## src/rtl/keypad_scan_ctrl.sv

```systemverilog
// Column-scanning sequencer for the 4x4 PMOD keypad.
// Emits debounced single-key events with a hex code.
module keypad_scan_ctrl #(
  parameter int SETTLE_CYCLES  = 1000,
  parameter int DEBOUNCE_SCANS = 4
) (
  input  logic       clock,
  input  logic       rst_n,
  input  logic       scan_en,
  input  logic [3:0] row_in,
  output logic [3:0] col_out,
  output logic [3:0] key_code,
  output logic       key_valid,
  output logic       key_held,
  output logic       ghost
);

  typedef enum logic [1:0] {
    IDLE, DRIVE, SAMPLE, EVAL
  } state_t;

  typedef enum logic [1:0] {
    C_NONE, C_SINGLE, C_MULTI
  } cls_t;

  localparam logic [15:0] SETTLE_LAST =
    16'(SETTLE_CYCLES - 1);
  localparam logic [3:0] DEB = 4'(DEBOUNCE_SCANS);

  // Nibble i holds the code for sweep bit i = col*4+row
  localparam logic [63:0] KEY_MAP = {
    4'hD, 4'hC, 4'hB, 4'hA,
    4'hE, 4'h9, 4'h6, 4'h3,
    4'hF, 4'h8, 4'h5, 4'h2,
    4'h0, 4'h7, 4'h4, 4'h1
  };

  state_t      state_q, state_d;
  logic [1:0]  col_q, col_d;
  logic [15:0] cnt_q, cnt_d;
  logic [15:0] sweep_q, sweep_d;
  cls_t        pcls_q, pcls_d;
  logic [3:0]  pcode_q, pcode_d;
  logic [3:0]  deb_q, deb_d;
  logic [3:0]  code_q, code_d;
  logic        valid_q, valid_d;
  logic        held_q, held_d;
  logic        ghost_q, ghost_d;
  logic [3:0]  row_s1, row_s2;

  cls_t        cls;
  logic [3:0]  code;
  logic [4:0]  ones;
  logic [3:0]  idx;
  logic        match;
  logic        accept;
  logic [3:0]  deb_next;

  always_comb begin
    ones = 5'd0;
    idx  = 4'd0;
    for (int i = 0; i < 16; i++) begin
      if (sweep_q[i]) begin
        ones = ones + 5'd1;
        idx  = 4'(i);
      end
    end
    cls  = C_NONE;
    code = 4'h0;
    if (ones == 5'd1) begin
      cls  = C_SINGLE;
      code = KEY_MAP[{idx, 2'b00} +: 4];
    end else if (ones != 5'd0) begin
      cls = C_MULTI;
    end
  end

  always_comb begin
    match = (deb_q != 4'd0) && (cls == pcls_q)
         && (code == pcode_q);
    if (!match)
      deb_next = 4'd1;
    else if (deb_q == 4'hF)
      deb_next = 4'hF;
    else
      deb_next = deb_q + 4'd1;
    accept = (deb_next == DEB)
          && (!match || deb_q < DEB);
  end

  always_comb begin
    state_d = state_q;
    col_d   = col_q;
    cnt_d   = cnt_q;
    sweep_d = sweep_q;
    pcls_d  = pcls_q;
    pcode_d = pcode_q;
    deb_d   = deb_q;
    code_d  = code_q;
    valid_d = 1'b0;
    held_d  = held_q;
    ghost_d = ghost_q;
    if (state_q != IDLE && !scan_en) begin
      state_d = IDLE;
      col_d   = 2'd0;
      cnt_d   = 16'd0;
      sweep_d = 16'd0;
      pcls_d  = C_NONE;
      pcode_d = 4'h0;
      deb_d   = 4'd0;
      held_d  = 1'b0;
      ghost_d = 1'b0;
    end else begin
      unique case (state_q)
        IDLE: begin
          if (scan_en) begin
            state_d = DRIVE;
            col_d   = 2'd0;
            cnt_d   = 16'd0;
          end
        end
        DRIVE: begin
          if (cnt_q == SETTLE_LAST) begin
            state_d = SAMPLE;
            cnt_d   = 16'd0;
          end else begin
            cnt_d = cnt_q + 16'd1;
          end
        end
        SAMPLE: begin
          sweep_d[{col_q, 2'b00} +: 4] = ~row_s2;
          if (col_q == 2'd3) begin
            state_d = EVAL;
          end else begin
            col_d   = col_q + 2'd1;
            state_d = DRIVE;
          end
        end
        EVAL: begin
          state_d = DRIVE;
          col_d   = 2'd0;
          sweep_d = 16'd0;
          pcls_d  = cls;
          pcode_d = code;
          deb_d   = deb_next;
          if (accept) begin
            if (cls == C_SINGLE) begin
              if (!held_q || code != code_q) begin
                code_d  = code;
                valid_d = 1'b1;
              end
              held_d  = 1'b1;
              ghost_d = 1'b0;
            end else if (cls == C_MULTI) begin
              held_d  = 1'b0;
              ghost_d = 1'b1;
            end else begin
              held_d  = 1'b0;
              ghost_d = 1'b0;
            end
          end
        end
      endcase
    end
  end

  always_ff @(posedge clock or negedge rst_n) begin
    if (!rst_n) begin
      state_q <= IDLE;
      col_q   <= 2'd0;
      cnt_q   <= 16'd0;
      sweep_q <= 16'd0;
      pcls_q  <= C_NONE;
      pcode_q <= 4'h0;
      deb_q   <= 4'd0;
      code_q  <= 4'h0;
      valid_q <= 1'b0;
      held_q  <= 1'b0;
      ghost_q <= 1'b0;
      row_s1  <= 4'hF;
      row_s2  <= 4'hF;
    end else begin
      state_q <= state_d;
      col_q   <= col_d;
      cnt_q   <= cnt_d;
      sweep_q <= sweep_d;
      pcls_q  <= pcls_d;
      pcode_q <= pcode_d;
      deb_q   <= deb_d;
      code_q  <= code_d;
      valid_q <= valid_d;
      held_q  <= held_d;
      ghost_q <= ghost_d;
      row_s1  <= row_in;
      row_s2  <= row_s1;
    end
  end

  assign col_out = (state_q == DRIVE || state_q == SAMPLE)
                 ? ~(4'b0001 << col_q) : 4'b1111;
  assign key_code  = code_q;
  assign key_valid = valid_q;
  assign key_held  = held_q;
  assign ghost     = ghost_q;

endmodule

```

## config.mk

```make
export PLATFORM = ihp-sg13g2
export DESIGN_NAME = keypad_scan_ctrl
export DESIGN_NICKNAME = d
export VERILOG_FILES = /design/src/rtl/keypad_scan_ctrl.sv
export SDC_FILE = /design/constraint.sdc
export NUM_CORES = 1
export LEC_CHECK = 0
export BUFFER_PORTS_ARGS = -buffer_cell sg13g2_buf_4
export CAP_MARGIN = 40
export CORE_UTILIZATION = 50
export CTS_CLUSTER_DIAMETER = 150
export DETAILED_ROUTE_END_ITERATION = 7
export PLACE_DENSITY = 0.71
export SLEW_MARGIN = 20
export SYNTH_ARGS = -nofsm -noshare
export SYNTH_HDL_FRONTEND = slang
export SYNTH_SLANG_ARGS = --single-unit
```

## constraint.sdc

```tcl
create_clock -name clock -period 8.8 [get_ports clock]
set_input_delay 0 -clock clock [delete_from_list [all_inputs] [get_ports clock]]
set_output_delay 0 -clock clock [all_outputs]
set_load 0.05 [all_outputs]
```

## ihp-sg13g2_excerpts/config.mk

```make
# From ihp-sg13g2/config.mk (excerpt)
# The design's config.mk overrides what is set with ?=.
export DONT_USE_CELLS += \
sg13g2_lgcp_1 \
sg13g2_sighold \
sg13g2_slgcp_1 \
sg13g2_dfrbp_2
export IO_PLACER_V ?= Metal2
export IO_PLACER_H ?= Metal3
export MIN_ROUTING_LAYER    ?= Metal2
export MAX_ROUTING_LAYER    ?= Metal5
```

## ihp-sg13g2_excerpts/tech.lef

```lef
# From ihp-sg13g2/lef/sg13g2_tech.lef (excerpt)
LAYER Metal1
  TYPE ROUTING ;
  DIRECTION HORIZONTAL ;
  PITCH 0.42 ;
  WIDTH 0.16 ;
END Metal1
LAYER Metal2
  TYPE ROUTING ;
  DIRECTION VERTICAL ;
  PITCH 0.48 ;
  WIDTH 0.20 ;
END Metal2
LAYER Metal3
  TYPE ROUTING ;
  DIRECTION HORIZONTAL ;
  PITCH 0.42 ;
  WIDTH 0.20 ;
END Metal3
LAYER Metal4
  TYPE ROUTING ;
  DIRECTION VERTICAL ;
  PITCH 0.48 ;
  WIDTH 0.20 ;
END Metal4
LAYER Metal5
  TYPE ROUTING ;
  DIRECTION HORIZONTAL ;
  PITCH 0.42 ;
  WIDTH 0.20 ;
END Metal5
# From ihp-sg13g2/lef/sg13g2_stdcell.lef (excerpt)
SITE CoreSite
  CLASS CORE ;
  SIZE 0.48 BY 3.78 ;
END CoreSite
```

## ihp-sg13g2_excerpts/setRC.tcl

```tcl
# From ihp-sg13g2/setRC.tcl (excerpt)
# kohm/um and pF/um, for estimates until the routed wires are extracted.
set_layer_rc -layer Metal2 -resistance 2.53519E-03 -capacitance 1.69121E-04
set_layer_rc -layer Metal3 -resistance 1.54329E-03 -capacitance 1.82832E-04
set_layer_rc -layer Metal4 -resistance 6.31424E-04 -capacitance 1.66454E-04
set_layer_rc -layer Metal5 -resistance 6.84051E-04 -capacitance 8.57431E-05
set_wire_rc -signal -resistance 2.07259E-03 -capacitance 1.73072E-04
set_wire_rc -clock -resistance 2.48603E-03 -capacitance 1.44812E-04
```

## ihp-sg13g2_excerpts/cells.lib

```liberty
/* Parts of the Liberty data used for synthesis and timing (excerpt, values as in the source).
   Cells: for some kinds of gate, the type with the most total area after synthesis (run 1). It also
   covers part of the worst setup path after synthesis (run 1). Delay tables are given for some arcs
   of that path, cut to the rows and columns near its slews and loads. Where several tables fit an
   arc's edges, the slowest sets its delay; tables that set no delay on this path are left out.
   Everything else is left out. */
/* ihp-sg13g2/lib/sg13g2_stdcell_typ_1p20V_25C.lib */
library (sg13g2_stdcell_typ_1p20V_25C) {
  delay_model : table_lookup;
  capacitive_load_unit (1,pf);
  leakage_power_unit : "1pW";
  time_unit : "1ns";
  voltage_unit : "1V";
  input_threshold_pct_fall : 50;
  input_threshold_pct_rise : 50;
  nom_temperature : 25;
  nom_voltage : 1.2;
  output_threshold_pct_fall : 50;
  output_threshold_pct_rise : 50;
  slew_lower_threshold_pct_fall : 20;
  slew_lower_threshold_pct_rise : 20;
  slew_upper_threshold_pct_fall : 80;
  slew_upper_threshold_pct_rise : 80;
  operating_conditions (sg13g2_stdcell_typ_1p20V_25C) {
    process : 1;
    temperature : 25;
    voltage : 1.2;
  }
  lu_table_template (TIMING_DELAY_7x7ds1) {
    variable_1 : input_net_transition;
    variable_2 : total_output_net_capacitance;
  }
  cell (sg13g2_a221oi_1) {
    area : 14.5152;
    pin (Y) {
      direction : "output";
      function : "!((A1*A2)+(B1*B2)+C1)";
      max_capacitance : 0.3;
      timing () {
        related_pin : "B1";
        timing_sense : negative_unate;
        timing_type : combinational;
        when : "(A1 * !A2 * B2 * !C1)";
        cell_fall (TIMING_DELAY_7x7ds1) {
          index_1 ("0.0186, 0.0966");
          index_2 ("0.001, 0.0234, 0.039");
          values ( \
            "0.0456987, 0.140543, 0.204977", \
            "0.0772352, 0.182867, 0.247744" \
          );
        }
      }
    }
    pin (A1) {
      direction : "input";
      capacitance : 0.00296655;
    }
    pin (A2) {
      direction : "input";
      capacitance : 0.00300247;
    }
    pin (B1) {
      direction : "input";
      capacitance : 0.00292453;
    }
    pin (B2) {
      direction : "input";
      capacitance : 0.00302059;
    }
    pin (C1) {
      direction : "input";
      capacitance : 0.0028559;
    }
  }
  cell (sg13g2_dfrbpq_1) {
    area : 48.9888;
    cell_leakage_power : 510.516;
    pin (Q) {
      direction : "output";
      function : "IQ";
      max_capacitance : 0.3;
    }
    pin (CLK) {
      direction : "input";
      capacitance : 0.00276968;
    }
    pin (D) {
      direction : "input";
      capacitance : 0.00141962;
    }
    pin (RESET_B) {
      direction : "input";
      capacitance : 0.00508666;
    }
    ff (IQ,IQN) {
      clear : "RESET_B'";
      clocked_on : "CLK";
      next_state : "D";
    }
  }
  cell (sg13g2_mux2_1) {
    area : 18.144;
    pin (X) {
      direction : "output";
      function : "(!S*A0)+(S*A1)";
      max_capacitance : 0.3;
      timing () {
        related_pin : "S";
        timing_sense : negative_unate;
        timing_type : combinational;
        when : "(A0 * !A1)";
        cell_rise (TIMING_DELAY_7x7ds1) {
          index_1 ("0.0186, 0.0966");
          index_2 ("0.001, 0.0234, 0.039");
          values ( \
            "0.115562, 0.184804, 0.228487", \
            "0.148863, 0.218209, 0.261906" \
          );
        }
      }
    }
    pin (A0) {
      direction : "input";
      capacitance : 0.00278055;
    }
    pin (A1) {
      direction : "input";
      capacitance : 0.00288461;
    }
    pin (S) {
      direction : "input";
      capacitance : 0.00505031;
    }
  }
  cell (sg13g2_nand2_1) {
    area : 7.2576;
    cell_leakage_power : 81.2456;
    pin (Y) {
      direction : "output";
      function : "!(A*B)";
      max_capacitance : 0.3;
    }
    pin (A) {
      direction : "input";
      capacitance : 0.00288593;
    }
    pin (B) {
      direction : "input";
      capacitance : 0.00297812;
    }
  }
  cell (sg13g2_nand3_1) {
    area : 9.072;
    pin (Y) {
      direction : "output";
      function : "!(A*B*C)";
      max_capacitance : 0.3;
      timing () {
        related_pin : "B";
        timing_sense : negative_unate;
        timing_type : combinational;
        cell_fall (TIMING_DELAY_7x7ds1) {
          index_1 ("0.0186, 0.0966, 0.174");
          index_2 ("0.001, 0.0234");
          values ( \
            "0.0533148, 0.188643", \
            "0.0793009, 0.223065", \
            "0.0964369, 0.254611" \
          );
        }
      }
    }
    pin (A) {
      direction : "input";
      capacitance : 0.00287977;
    }
    pin (B) {
      direction : "input";
      capacitance : 0.00300949;
    }
    pin (C) {
      direction : "input";
      capacitance : 0.00297917;
    }
  }
  cell (sg13g2_nor2_1) {
    area : 7.2576;
    cell_leakage_power : 82.9235;
    pin (Y) {
      direction : "output";
      function : "!(A+B)";
      max_capacitance : 0.3;
    }
    pin (A) {
      direction : "input";
      capacitance : 0.00304068;
    }
    pin (B) {
      direction : "input";
      capacitance : 0.00291906;
    }
  }
  cell (sg13g2_o21ai_1) {
    area : 9.072;
    cell_leakage_power : 126.64;
    pin (Y) {
      direction : "output";
      function : "!((A1+A2)*B1)";
      max_capacitance : 0.3;
    }
    pin (A1) {
      direction : "input";
      capacitance : 0.00337155;
    }
    pin (A2) {
      direction : "input";
      capacitance : 0.0033406;
    }
    pin (B1) {
      direction : "input";
      capacitance : 0.00320963;
    }
  }
  cell (sg13g2_or4_1) {
    area : 14.5152;
    pin (X) {
      direction : "output";
      function : "(A+B+C+D)";
      max_capacitance : 0.3;
      timing () {
        related_pin : "B";
        timing_sense : positive_unate;
        timing_type : combinational;
        cell_rise (TIMING_DELAY_7x7ds1) {
          index_1 ("0.0186, 0.0966, 0.174");
          index_2 ("0.001, 0.0234");
          values ( \
            "0.0667696, 0.135036", \
            "0.108124, 0.176745", \
            "0.13646, 0.206272" \
          );
        }
      }
    }
    pin (A) {
      direction : "input";
      capacitance : 0.00258785;
    }
    pin (B) {
      direction : "input";
      capacitance : 0.00249715;
    }
    pin (C) {
      direction : "input";
      capacitance : 0.00246439;
    }
    pin (D) {
      direction : "input";
      capacitance : 0.00238229;
    }
  }
}
```

Word level (Yosys, flattened, before mapping)
Index checks and enable logic that the tools add are counted.
Word-level totals
  bits in registers: 61
  output and inout port bits: 11
  input bits: 7
  logic and storage cells: 153
Operators by class
  eq/ne operators: 16
  $add $sub $neg: 19
  muxes and demuxes: 73
  $lt $le $gt $ge: 1
  bitwise operators: 3
  reduce and logical (&&, ||, !) cells: 24
  shift operators: 4
Operators by type and width (count)
  4-bit two-way mux: 22
  5-bit by 1-bit adder with 5-bit output (second input constant): 15
  5-bit two-way mux: 15
  16-bit two-way mux: 4
  16-bit case mux with 2 select lines: 2
  64-bit by 7-bit variable part select with 4-bit output (first input constant): 1
  2-bit two-way mux: 11
  16-bit by 1-bit adder with 16-bit output (second input constant): 1
  16-bit bitwise mux: 1
  16-bit by 10-bit equality test with 1-bit output (second input constant): 1
  1-bit two-way mux: 16
  4-bit by 6-bit variable shift with 16-bit output (first input constant): 1
  4-bit by 6-bit variable part select with 16-bit output: 1
  3-bit != test (second input constant): 3
  2-bit equality test (second input constant): 4
  4-bit NOT: 2
  2-bit case mux with 4 select lines: 1
  4-bit nonzero test: 2
  4-bit negation with 6-bit output: 1
  2-bit case mux with 3 select lines: 1
  2-bit AND reduction: 3
  2-bit nonzero test: 3
  3-bit nonzero test: 2
  5-bit by 1-bit equality test with 1-bit output (second input constant): 1
  other kinds (18): 26

Longest topological paths before layout
Gate-level depths: netlist (run 1).
  depth in word-level cells: 43
  mapped depth: 18
  gate-level depth less buffers: 14

Worst setup path after synthesis (run 1)
Ideal clock, no wire load.
  path type: register to register
  start: reg sweep_q[4]
  end: reg code_q[3] (netlist: key_code[3])
  period minus slack after synthesis: 2.811 ns
  data arrival time: 2.689 ns
  setup slack: 5.989 ns
  cell stages (with the launch flop): 18
  data required time: 8.679 ns
  buffers on the path: 3
  library setup time: 0.121 ns
  cell sequence: dfrbpq_1 -> buf_16 -> xor2_1 -> mux2_1 -> a221oi_1 -> o21ai_1 -> or4_1 -> nand3_1 -> o21ai_1 -> nand4_1 -> a221oi_1 -> buf_2 -> mux2_1 -> a221oi_1 -> nand3_1 -> or4_1 -> buf_4 -> mux2_1
Between the ends
  cells in the longest elaborated chain, start to end: 33
  elaborated cells between the ends (all ways): 54
  classes of those cells: add/sub (11); eq/ne (6); shift (1); mux (28); reduce/logical (8)
RTL lines
  start, declared: line 41  | logic [15:0] sweep_q, sweep_d;
  start signal, assigned: line 186  | sweep_q <= sweep_d;
  5-bit two-way mux: line 63  | if (sweep_q[i]) begin
  5-bit by 1-bit adder with 5-bit output: line 64  | ones = ones + 5'd1;
  5-bit two-way mux: line 63
  5-bit by 1-bit adder with 5-bit output: line 64
  5-bit two-way mux: line 63
  5-bit by 1-bit adder with 5-bit output: line 64
  5-bit two-way mux: line 63
  5-bit by 1-bit adder with 5-bit output: line 64
  (+17 left out)
  2-bit two-way mux: line 70  | if (ones == 5'd1) begin
  2-bit equality test: line 79  | match = (deb_q != 4'd0) && (cls == pcls_q)
  1-bit logical AND: line 79
  1-bit logical AND: line 80  | && (code == pcode_q);
  4-bit two-way mux or 1-bit logical NOT (tied branches): line 81, 88
  4-bit by 3-bit equality test with 1-bit output or 1-bit logical OR (tied branches): line 87, 88
  1-bit logical AND: line 88  | && (!match || deb_q < DEB);
  5-bit AND reduction (no line)
  end signal, assigned: line 190  | code_q <= code_d;
  end, declared: line 45  | logic [3:0] code_q, code_d;
Several ways; a longest one is shown, not always the timed one.
A chain may end at the register's enable or synchronous reset.

Worst setup path after layout (run 1)
  start: reg sweep_q[0]
  end: reg code_q[2] (netlist: key_code[2])
Between the ends
  cells in the longest elaborated chain, start to end: 41
  elaborated cells between the ends (all ways): 49
  classes of those cells: add/sub (15); eq/ne (6); mux (20); reduce/logical (8)
RTL lines (line)
  1-bit two-way mux (*): 63
  5-bit by 1-bit adder with 5-bit output: 64
  5-bit two-way mux (*): 63
  5-bit by 1-bit adder with 5-bit output: 64
  5-bit two-way mux (*): 63
  5-bit by 1-bit adder with 5-bit output: 64
  5-bit two-way mux (*): 63
  5-bit by 1-bit adder with 5-bit output: 64
  (+25 left out)
  2-bit two-way mux: 70
  2-bit equality test: 79
  1-bit logical AND: 79
  1-bit logical AND: 80
  4-bit two-way mux or 1-bit logical NOT (tied branches): 81, 88
  4-bit by 3-bit equality test with 1-bit output or 1-bit logical OR (tied branches): 87, 88
  1-bit logical AND: 88
  5-bit AND reduction (no line)
Mark *: on every way between the ends. The rest lies on a longest branch, timed or not.

Use of the excerpt's cells after synthesis (run 1)
Instances and area
  dfrbpq_1: count 61, area of all instances 2988.3 sq um
  nand2_1: count 59, area of all instances 428.2 sq um
  nor2_1: count 57, area of all instances 413.7 sq um
  o21ai_1: count 43, area of all instances 390.1 sq um
  nand3_1: count 35, area of all instances 317.5 sq um
  mux2_1: count 14, area of all instances 254.0 sq um
  a221oi_1: count 7, area of all instances 101.6 sq um
  or4_1: count 6, area of all instances 87.1 sq um
  types not in the excerpt (25): count 316, area of all instances 3096.3 sq um
  all cells: count 598, area of all instances 8076.8 sq um

Worst setup path after synthesis (run 1), arc by arc
Ideal clock, no wire load.
Launch
  path type: register to register
  clock arrival at the launching flip-flop: 0.0000 ns
Arc by arc
  dfrbpq_1: pins CLK to Q, edges rise to rise, input transition 0.0000 ns, fanout 1, load capacitance 0.0173 pF, arc delay 0.1948 ns, arrival at the output 0.1948 ns
  buf_16: pins A to X, edges rise to rise, input transition 0.0798 ns, fanout 9, load capacitance 0.0276 pF, arc delay 0.0909 ns, arrival at the output 0.2857 ns
  xor2_1: pins B to X, edges rise to rise, input transition 0.0237 ns, fanout 7, load capacitance 0.0254 pF, arc delay 0.2167 ns, arrival at the output 0.5024 ns
  mux2_1: pins A1 to X, edges rise to rise, input transition 0.2348 ns, fanout 1, load capacitance 0.0029 pF, arc delay 0.1480 ns, arrival at the output 0.6504 ns
  a221oi_1: pins B1 to Y, edges rise to fall, input transition 0.0416 ns, fanout 1, load capacitance 0.0032 pF, arc delay 0.0644 ns, arrival at the output 0.7148 ns
  o21ai_1: pins A2 to Y, edges fall to rise, input transition 0.0841 ns, fanout 4, load capacitance 0.0121 pF, arc delay 0.1638 ns, arrival at the output 0.8786 ns
  or4_1: pins B to X, edges rise to rise, input transition 0.1587 ns, fanout 2, load capacitance 0.0057 pF, arc delay 0.1454 ns, arrival at the output 1.0239 ns
  nand3_1: pins B to Y, edges rise to fall, input transition 0.0394 ns, fanout 4, load capacitance 0.0119 pF, arc delay 0.1273 ns, arrival at the output 1.1513 ns
  o21ai_1: pins A2 to Y, edges fall to rise, input transition 0.1292 ns, fanout 1, load capacitance 0.0031 pF, arc delay 0.1128 ns, arrival at the output 1.2641 ns
  nand4_1: pins C to Y, edges rise to fall, input transition 0.0842 ns, fanout 3, load capacitance 0.0088 pF, arc delay 0.1642 ns, arrival at the output 1.4282 ns
  a221oi_1: pins A2 to Y, edges fall to rise, input transition 0.1386 ns, fanout 1, load capacitance 0.0027 pF, arc delay 0.1751 ns, arrival at the output 1.6033 ns
  buf_2: pins A to X, edges rise to rise, input transition 0.1071 ns, fanout 5, load capacitance 0.0167 pF, arc delay 0.1212 ns, arrival at the output 1.7246 ns
  mux2_1: pins S to X, edges rise to fall, input transition 0.0484 ns, fanout 1, load capacitance 0.0030 pF, arc delay 0.1571 ns, arrival at the output 1.8817 ns
  a221oi_1: pins A2 to Y, edges fall to rise, input transition 0.0353 ns, fanout 4, load capacitance 0.0117 pF, arc delay 0.2204 ns, arrival at the output 2.1021 ns
  nand3_1: pins A to Y, edges rise to fall, input transition 0.2138 ns, fanout 4, load capacitance 0.0126 pF, arc delay 0.1825 ns, arrival at the output 2.2845 ns
  or4_1: pins D to X, edges fall to fall, input transition 0.1536 ns, fanout 1, load capacitance 0.0036 pF, arc delay 0.1941 ns, arrival at the output 2.4787 ns
  buf_4: pins A to X, edges fall to fall, input transition 0.0451 ns, fanout 4, load capacitance 0.0200 pF, arc delay 0.0884 ns, arrival at the output 2.5671 ns
  mux2_1: pins S to X, edges fall to rise, input transition 0.0310 ns, fanout 1, load capacitance 0.0014 pF, arc delay 0.1221 ns, arrival at the output 2.6892 ns
At the end point
  data arrival time: 2.6892 ns
  data required time: 8.6786 ns
  setup slack: 5.9894 ns

==> results of run 1 <==
[timing repair]
item / 4_1_cts / 5_1_grt
hold buffers: 6 / 0
setup endpoints to repair: 0 / 0
hold endpoints to repair: 12 / 0
[area by class of cell]
cell class,count,area (um2)
fillers,896,7130
multi-input cells,438,4340
flip-flops and latches,61,2990
repair buffers,65,650
clock buffers,17,392
inverters,53,290
clock inverters,3,16.3
[state kept, by name, indices dropped and copies added, names as in the netlist]
signal,flops
key_held,1
pcls_q,2
key_code,4
cnt_q,16
sweep_q,16
deb_q,4
ghost,1
col_q,2
row_s1,4
state_q,2
key_valid,1
row_s2,4
pcode_q,4
[layout by cell type, fill, tap and decap left out, types with 20 or more instances in the layout]
cell type  netlist  layout
dfrbpq_1        61      61
inv_1           52      55
buf_1           37      42
nor3_1          20      20
o21ai_1         43      43
a22oi_1         23      23
nand3_1         35      35
a21oi_1         42      42
xnor2_1         21      21
nor2_1          57      57
nand2_1         59      59
[stage by stage]
stage,hold slack (ns),util
6_report,0.158,0.549
2_1_floorplan,0.0508,-
5_1_grt,0.126,0.549
4_1_cts,0.140,0.549
3_3_place_gp,0.123,0.517
3_5_place_dp,0.123,0.517
[critical path: stages, from the launching register on]
cell	delay [ns]
dfrbpq_1	0.27
xnor2_1	0.14
xnor2_1	0.21
xor2_1	0.31
xnor2_1	0.26
buf_1	0.22
xnor2_1	0.16
xnor2_1	0.29
nand2_1	0.12
a221oi_1	0.36
mux2_1	0.24
a221oi_1	0.24
nand3_1	0.22
or4_1	0.28
mux2_1	0.15
[where the power goes]
group,switching (uW),internal [uW]
Combinational,9.99,5.52
Sequential,1.63,376
Clock,76.4,138
Total,88.1,519
[layer usage]
metal / GRT usage / routed length, um / vias up
Metal1: - / - / 2171
Metal3: 0.105 / 5500 / 126
Metal2: 0.206 / 7810 / 1844
Metal4: 0.00104 / 518 / 2
Metal5: 0 / 4 / -
[final timing paths]
kind | endpoint | cells past startpoint | start | slack, ns
setup / recovery | key_code[2] | 14 | sweep_q[0] | 5.20
hold / removal | row_s1[1] | 3 | row_in[1] | 0.16
setup reg to reg | key_code[2] | 14 | sweep_q[0] | 5.20
hold reg to reg | row_s2[1] | 0 | row_s1[1] | 0.19
max in group asynchronous | sweep_q[2] | 6 | rst_n | 7.60
min in group asynchronous | cnt_q[9] | 2 | rst_n | 0.24
[cells by family after synthesis]
| logic type | synth area share |
|---|---|
| and+or+nand+nor | 0.292 |
| AOI/OAI and AO/OA | 0.158 |
| buffers and inverters | 0.0930 |
| DFF | 0.370 |
| xor gates and xnor gates | 0.0557 |
| muxes | 0.0314 |
==> summary.txt, run 1 <==
Clocking
  • Clk root buf: buf_4
  • H-tree depth: 4
  • Clk Latency, worst-skew pair: around 0.33 ns
  • CTS tree: built
  • Setup bufs post-CTS: 0
  • Clock transition at path regs: around 0.03 ns
  • Post-CTS resize count: 0
  • Deepest clock path buffer count: 2
  • CTS buffer count: 17
  • CTS Sinks: a little over 60

Yosys
  • Most common cell in the netlist: dfrbpq_1
  • Post-synthesis sequential area ratio: 0.370
  • Top_reg_cell synth: dfrbpq_1
  • Syn_nets: around 600
  • Area leader, netlist: dfrbpq_1
  • Yosys reg bits: 61
  • Synthesized instance count: about 600
  • Post-synth top area share: 0.370
  • Synth area leaders: dfrbpq_1, nand2_1, nor2_1
  • Synth cell types: 33
  • Yosys warnings: 1
  • Mapped Area: 0.00808 mm2
  • Syn_area_per_cell: ~14 um2
  • Synth cell count leaders: dfrbpq_1, nand2_1, nor2_1, inv_1, o21ai_1

Place
  • Port-buffer cells: 17
  • DP HPWL: ~11 mm
  • Gp weighted congestion: 0.479
  • Placed cell areas: 0.00817 mm2
  • Dpl ws: 5.27 ns
  • Placed cells: approximately 600

Floorplan
  • # Taps: 0
  • Core ar.: 0.0158 mm2
  • Ports: 18
  • Initial Util: 0.511
  • Die area: 0.0263 mm2
  • Chip Height: between 150 and 200 um
  • # rows: 33
  • Die width: roughly 160 um

Setup path
  • Kind of critical path: reg2reg
  • Max Fanout on Critical Path: 8
  • Critical Path Start Type: flop
  • Req. time, crit path: between 9 and 10 ns
  • Endpoint class of the critical path: flop
  • Worst Path Arrival: roughly 3.8 ns

Route
  • WL per Instance: around 22 um
  • Vias: roughly 4100
  • DRC: 0
  • DR iter-0 viols: 227
  • DR vias/cell: between 6 and 7
  • Drt total wl: roughly 14 mm
  • DRT Pass-1 Iters: 4
  • Antenna viol nets, final: 0

Timing
  • Crit share post-route: 0.409
  • Slew Limit Fails: 0
  • Post-layout min period: approximately 3.6 ns
  • Endpoints failing hold: 0
  • Final setup violation count: 0
  • Final setup skew: approximately 0.0026 ns
  • Max-fanout violation count: 1
  • Final WS setup: 5.20 ns
  • RSZ-0062 raised after global routing: no
  • Max Fclk: ~280 MHz
  • Setup_tns: 0 ns
  • Worst-margin pin slew: ~0.47 ns
  • Slew HR: 0.814

Final layout
  • Fraction of layout cells with a size suffix above 1: 0.0581
  • Ant. Diodes: 0
  • Layout Cell Area excl Fill: a little under 0.009 mm2
  • Layout Nets: ~640
  • Non-filler cells, final: 637
  • Area growth, synth to finish: 7.39%

Status
  • Outcome: complete, but fails checks
  • Failing checks: max-fanout violations

Global routing
  • Total gr overflow: 0
  • First-pass GRT wire length: between 20 and 25 mm
  • Vias in the first global route: between 4000 and 5000
  • Total track usage: 0.0750
  • Largest net degree at the start of global routing: 17
  • Initial antenna violation count: 0

Worst hold path
  • Hold WC Path Type: in2reg

Power and ir drop
  • Leakage Power: ~0.5 uW
  • Peak supply drop: between 1 and 1.5 mV
  • Total power: between 600 and 700 uW
  • Power Dens Cells: between 70 and 80 mW/mm2

Job
  • Maxcap violations: 0
(Power assumes the default switching activity.)
==> run 2: changes to the inputs <==
- PLACE_DENSITY: 0.71 -> 0.73
- clock period: 8.8 -> 3.1 ns (I/O delays scaled with it)
==> summary.txt, run 2 (synthesized netlist as in run 1, its figures left out) <==
Clocking
  • Clk root buf: buf_4
  • Clock transition at path regs: 0.03 ns (about the same)
  • CTS tree: built
  • Clk Latency, worst-skew pair: 0.33 ns (about the same)
  • Deepest clock path buffer count: 2 (unchanged)
  • H-tree depth: 4 (unchanged)
  • CTS buffer count: 17 (unchanged)
  • CTS Sinks: 61 (unchanged)

Timing
  • RSZ-0062 raised after global routing: no
  • Setup_tns: 0 ns (unchanged)
  • Slew HR: 0.826 (+0.0120)
  • Slew Limit Fails: 0 (unchanged)
  • Max-fanout violation count: 1 (unchanged)
  • Endpoints failing hold: 0 (unchanged)
  • Max Fclk: 349 MHz (+26%)
  • Final WS setup: 0.233 ns (-4.96 ns)
  • Post-layout min period: 2.87 ns (-0.737 ns)
  • Final setup violation count: 0 (unchanged)
  • WHS: 0.164 ns (+0.00586 ns)
  • Final setup skew: 0.00624 ns (+0.00364 ns)
  • Crit share post-route: 0.925 (+0.515)
  • Worst-margin pin slew: 0.437 ns (-0.0302 ns)

Final layout
  • Fraction of layout cells with a size suffix above 1: 0.0702 (+0.0121)
  • Most frequent cells in the layout: dfrbpq_1, nand2_1, nor2_1
  • Area growth, synth to finish: 9.41%
  • Largest registers: cnt_q (16), sweep_q (16)
  • Commonest non-fill, non-tap cell in the layout: dfrbpq_1
  • Ant. Diodes: 0 (unchanged)
  • Layout Nets: 661 (+2.8%)

Floorplan
  • Core ar.: 0.0158 mm2 (unchanged)
  • Ports: 18 (unchanged)
  • Die width: 162 um (unchanged)
  • # rows: 33 (unchanged)
  • # Taps: 0 (unchanged)
  • Chip Height: 162 um (unchanged)
  • Initial Util: 0.511 (unchanged)
  • Die area: 0.0263 mm2 (unchanged)

Power and ir drop
  • Sw Pwr: 252 uW (+190%)
  • Clock share of power: 0.353 (about the same)
  • Internal Power: 1470 uW (+180%)
  • Sequential share of power: 0.621 (about the same)
  • Power Dens Cells: 195 mW/mm2 (+180%)
  • Gate power share: 0.026 (about the same)
  • Leakage Power: 0.477 uW (-2.1%)
  • Peak supply drop: 4.49 mV (+250%)
  • Sw frac: 0.146 (+0.000880)

Setup path
  • Worst Setup EP: key_code[2]
  • Critical Path Start Type: flop
  • Reg2reg setup slack: 0.23 ns (-4.96 ns)
  • Number of cells on the worst reg-to-reg path: 17 (+3)
  • FF-to-FF Start: sweep_q[2]
  • Worst Path Arrival: 3.08 ns (-0.74 ns)
  • CP startpoint: sweep_q[2]
  • Req. time, crit path: 3.31 ns (-5.70 ns)
  • Endpoint class of the critical path: flop
  • Max Fanout on Critical Path: 7 (-1)
  • Kind of critical path: reg2reg
  • R2R Path End: key_code[2]

Status
  • Outcome: complete, but fails checks
  • Failing checks: max-fanout violations

Global routing
  • Total track usage: 0.0735 (-0.00147)
  • Vias in the first global route: 4065 (+1.1%)
  • First-pass GRT wire length: 23.3 mm (-0.61%)
  • Initial antenna violation count: 0 (unchanged)
  • Largest net degree at the start of global routing: 17 (unchanged)
  • Total gr overflow: 0 (unchanged)

Route
  • DR iter-0 viols: 218 (-4.0%)
  • DR vias/cell: 6.52 (+0.21%)
  • Drt total wl: 14.0 mm (+0.85%)
  • WL per Instance: 21.3 um (-1.9%)
  • Vias: 4269 (+3.0%)
  • DRC: 0 (unchanged)
  • DRT Pass-1 Iters: 4 (unchanged)
  • Antenna viol nets, final: 0 (unchanged)

Place
  • Gp weighted congestion: 0.477 (-0.42%)
  • Port-buffer cells: 17 (unchanged)
  • DP HPWL: 10.8 mm (+2.5%)
  • Dpl ws: 0.135 ns (-5.14 ns)

Job
  • Maxcap violations: 0 (unchanged)

Worst hold path
  • Hold WC Path Type: in2reg
  • Hold wc startpoint: row_in[0]
## run 2: per-layer routing
layer / global-route usage / vias up / wire length, um
Metal5: 0 / - / 0
Metal4: 0.00190 / 0 / 595
Metal3: 0.106 / 135 / 5570
Metal2: 0.197 / 1928 / 7790
Metal1: - / 2206 / -
## run 2: power groups by stage
| stage | registers [uW] | clock network (uW) | logic (uW) |
|---|---|---|---|
| after floorplan | 1080 | 0 | 18.5 |
| after global placement | 1080 | 0 | 39.0 |
| after detailed placement | 1080 | 0 | 39.9 |
| after CTS | 1070 | 623 | 44.9 |
| after global routing | 1070 | 654 | 49.6 |
| final | 1070 | 609 | 44.6 |
## run 2: per-stage QoR
stage / power, uW / std cells / utilization / area [um2]
floorplan: 1100 / 598 / - / 8080
global placement: 1120 / 623 / 0.522 / 8260
detailed placement: 1120 / 623 / 0.522 / 8260
CTS: 1740 / 649 / 0.554 / 8760
global route: 1780 / 655 / 0.559 / 8840
finish: 1730 / 655 / 0.559 / 8840
## run 2: repair_timing
action | in CTS | in global routing
setup endpoints to repair | 0 | 9
hold buffers | 6 | 0
hold endpoints to repair | 11 | 0
gates resized for setup | 0 | 8
setup buffers | 0 | 6
## run 2: how the worst min path moves through the flow
stage / slack (ns) / depth (start not counted) / endpoint
CTS: 0.14 / 3 / row_s1[0]
global route: 0.14 / 3 / row_s1[0]
finish: 0.16 / 3 / row_s1[0]
floorplan: 0.05 / 1 / row_s1[0]
global placement: 0.12 / 2 / row_s1[0]
detailed placement: 0.12 / 2 / row_s1[0]
## run 2: cell type report
class,count,area [um2]
clock buffer,17,392
clock inverter,3,16.3
fill,904,6970
inverter,53,290
multi-input combinational,438,4340
sequential,61,2990
timing repair buffer,83,806
## run 2: critical path: stages, from the launching register on
cell and delay (ns):
dfrbpq_2 0.21, buf_2 0.11, and2_1 0.08, mux2_1 0.11, a221oi_1 0.14, o21ai_1 0.15, o21ai_1 0.17, nand3_1 0.20
o21ai_1 0.14, nand4_1 0.16, a221oi_1 0.23, buf_2 0.15, nand3b_1 0.09, a221oi_1 0.16, buf_1 0.11, nand3_1 0.08
or4_1 0.30, mux2_1 0.16
==> run 3: changes to the inputs <==
- CORE_UTILIZATION: 50 -> 45
- PLACE_DENSITY: 0.73 -> 0.67
==> summary.txt, run 3 (synthesized netlist as in run 1, its figures left out) <==
Setup path
  • Critical Path Start Type: flop
  • FF-to-FF Start: sweep_q[4]
  • Kind of critical path: reg2reg
  • Max stage delay on crit path: 0.26 ns (-0.04 ns)
  • Worst Path Arrival: 3.09 ns (about the same)
  • Req. time, crit path: 3.31 ns (about the same)
  • Endpoint class of the critical path: flop
  • CP startpoint: sweep_q[4]
  • Slowest CP cell: or4_1
  • Worst-path cell chain: buf_1 > nand3b_1 > o21ai_1 > a221oi_1 > o21ai_1 > or4_1 > nand3_1 > o21ai_1 > nand4_1 > buf_2 > a221oi_1 > buf_1 > mux2_1 > a221oi_1 > nand3_1 > or4_1 > mux2_1
  • Kind of cell adding the most delay to the critical path: simple AND/OR/NAND/NOR gates
  • Max Fanout on Critical Path: 8 (+1)
  • Sum of buffers and inverters on the critical path: 3 (unchanged)

Power and ir drop
  • Sw frac: 0.152 (+0.00594)
  • Leakage Power: 0.591 uW (+24%)
  • Internal Power: 1470 uW (about the same)
  • Peak supply drop: 2.83 mV (-37%)
  • Sequential share of power: 0.617 (-0.004)
  • Clock share of power: 0.357 (+0.004)
  • Gate power share: 0.026 (about the same)
  • Sw Pwr: 264 uW (+4.8%)
  • Power Dens Cells: 197 mW/mm2 (+0.79%)

Final layout
  • Area growth, synth to finish: 9.30%
  • Most frequent cells in the layout: dfrbpq_1, nand2_1, nor2_1
  • Area of the multi-input gates: 0.00435 mm2 (+0.17%)
  • Fill cells: 1042 (+15%)
  • Layout Cell Area excl Fill: 0.00883 mm2 (-0.10%)
  • Fraction of layout cells with a size suffix above 1: 0.0642 (-0.00601)
  • Ant. Diodes: 0 (unchanged)
  • Commonest non-fill, non-tap cell in the layout: dfrbpq_1
  • Layout Nets: 660 (-0.15%)
  • Largest registers: cnt_q (16), sweep_q (16)
  • Register area: 0.00299 mm2 (-0.12%)

Route
  • Vias: 4251 (-0.42%)
  • DR iter-0 viols: 194 (-11%)
  • WL per Instance: 21.8 um (+2.4%)
  • Antenna viol nets, final: 0 (unchanged)
  • Drt total wl: 14.3 mm (+2.2%)
  • DRC: 0 (unchanged)
  • DR vias/cell: 6.50 (-0.27%)
  • DRT Pass-1 Iters: 5 (+1)

Global routing
  • Total gr overflow: 0 (unchanged)
  • Total track usage: 0.0689 (-0.00465)
  • First-pass GRT wire length: 23.7 mm (+1.3%)
  • Vias in the first global route: 3949 (-2.9%)
  • Initial antenna violation count: 0 (unchanged)
  • Largest net degree at the start of global routing: 17 (unchanged)

Timing
  • Slew HR: 0.817 (-0.00910)
  • Max-fanout violation count: 1 (unchanged)
  • Slew Limit Fails: 0 (unchanged)
  • Final setup violation count: 0 (unchanged)
  • Endpoints failing hold: 0 (unchanged)
  • Post-layout min period: 2.88 ns (+0.0146 ns)
  • RSZ-0062 raised after global routing: no
  • Final setup skew: 0.00589 ns (-0.000354 ns)
  • Crit share post-route: 0.929 (+0.00471)
  • Max Fclk: 347 MHz (-0.51%)
  • Setup_tns: 0 ns (unchanged)
  • Worst-margin pin slew: 0.460 ns (+0.0228 ns)

Place
  • DP HPWL: 10.9 mm (+0.83%)
  • Placed cell areas: 0.00826 mm2 (unchanged)
  • Port-buffer cells: 17 (unchanged)
  • Gp weighted congestion: 0.469 (-1.8%)

Worst hold path
  • Hold WC Path Type: in2reg
  • Hold wc startpoint: row_in[1]

Status
  • Failing checks: max-fanout violations
  • Outcome: complete, but fails checks

Floorplan
  • Die width: 169 um (+4.2%)
  • Core ar.: 0.0177 mm2 (+12%)
  • # Taps: 0 (unchanged)
  • Ports: 18 (unchanged)
  • Chip Height: 169 um (+4.2%)
  • # rows: 35 (+6.1%)
  • Die area: 0.0286 mm2 (+8.7%)
  • Initial Util: 0.458 (-0.0535)

Clocking
  • Clock transition at path regs: 0.03 ns (about the same)
  • CTS tree: built
  • Clk Latency, worst-skew pair: 0.33 ns (about the same)
  • Clk root buf: buf_4
  • CTS buffer count: 17 (unchanged)
  • CTS Sinks: 61 (unchanged)
  • Deepest clock path buffer count: 2 (unchanged)
  • H-tree depth: 4 (unchanged)

Job
  • Maxcap violations: 0 (unchanged)
## run 3: routing by layer
metal,GRT usage,routed length (um)
Metal4,0.000320,607
Metal2,0.190,7930
Metal3,0.0967,5730
Metal5,0,0
## run 3: power by group through the flow
| stage | sequential, uW | combinational, uW | clock (uW) |
|---|---|---|---|
| final | 1070 | 45.3 | 621 |
| after global routing | 1070 | 49.8 | 667 |
| after CTS | 1070 | 45.7 | 634 |
| after detailed placement | 1080 | 40.7 | 0 |
| after global placement | 1080 | 40.2 | 0 |
| after floorplan | 1080 | 18.5 | 0 |
## run 3: path summary, 6_finish.rpt
check                                    to  slack (ns)  depth (start not counted)
worst max-delay path            key_code[2]        0.22                         17
worst min-delay path              row_s1[1]        0.16                          3
worst max register to register  key_code[2]        0.22                         17
worst min register to register    row_s2[0]        0.19                          0
max in group asynchronous          key_held        2.12                          5
min in group asynchronous          cnt_q[5]        0.23                          2
## run 3: what timing repair did
action | in CTS | in global routing
setup buffers | 0 | 5
endpoints found under the setup margin | 0 | 11
resized for setup | 0 | 3
hold endpoints to repair | 11 | 0
hold buffers | 6 | 0
## run 3: area by class of cell
cell class	count	share of cell area
Inverter	53	0.0329
Clock inverter	3	0.00185
Multi-Input combinational cell	438	0.493
Clock buffer	17	0.0444
Sequential cell	61	0.338
Timing Repair Buffer	82	0.0898
## run 3: worst min-delay path: stages
cell and delay [ns]:
dlygate4sd3_1 0.35, buf_4 0.08, inv_1 0.02
## run 3: through the flow
stage | power (uW) | setup slack [ns] | instances | util | hold WS (ns)
after floorplan | 1100 | 0.289 | 598 | - | 0.0508
after global placement | 1120 | 0.231 | 623 | 0.468 | 0.121
after detailed placement | 1120 | 0.151 | 623 | 0.468 | 0.123
after CTS | 1750 | 0.149 | 649 | 0.496 | 0.149
after global routing | 1790 | 0.0330 | 654 | 0.500 | 0.146
final | 1740 | 0.219 | 654 | 0.500 | 0.162
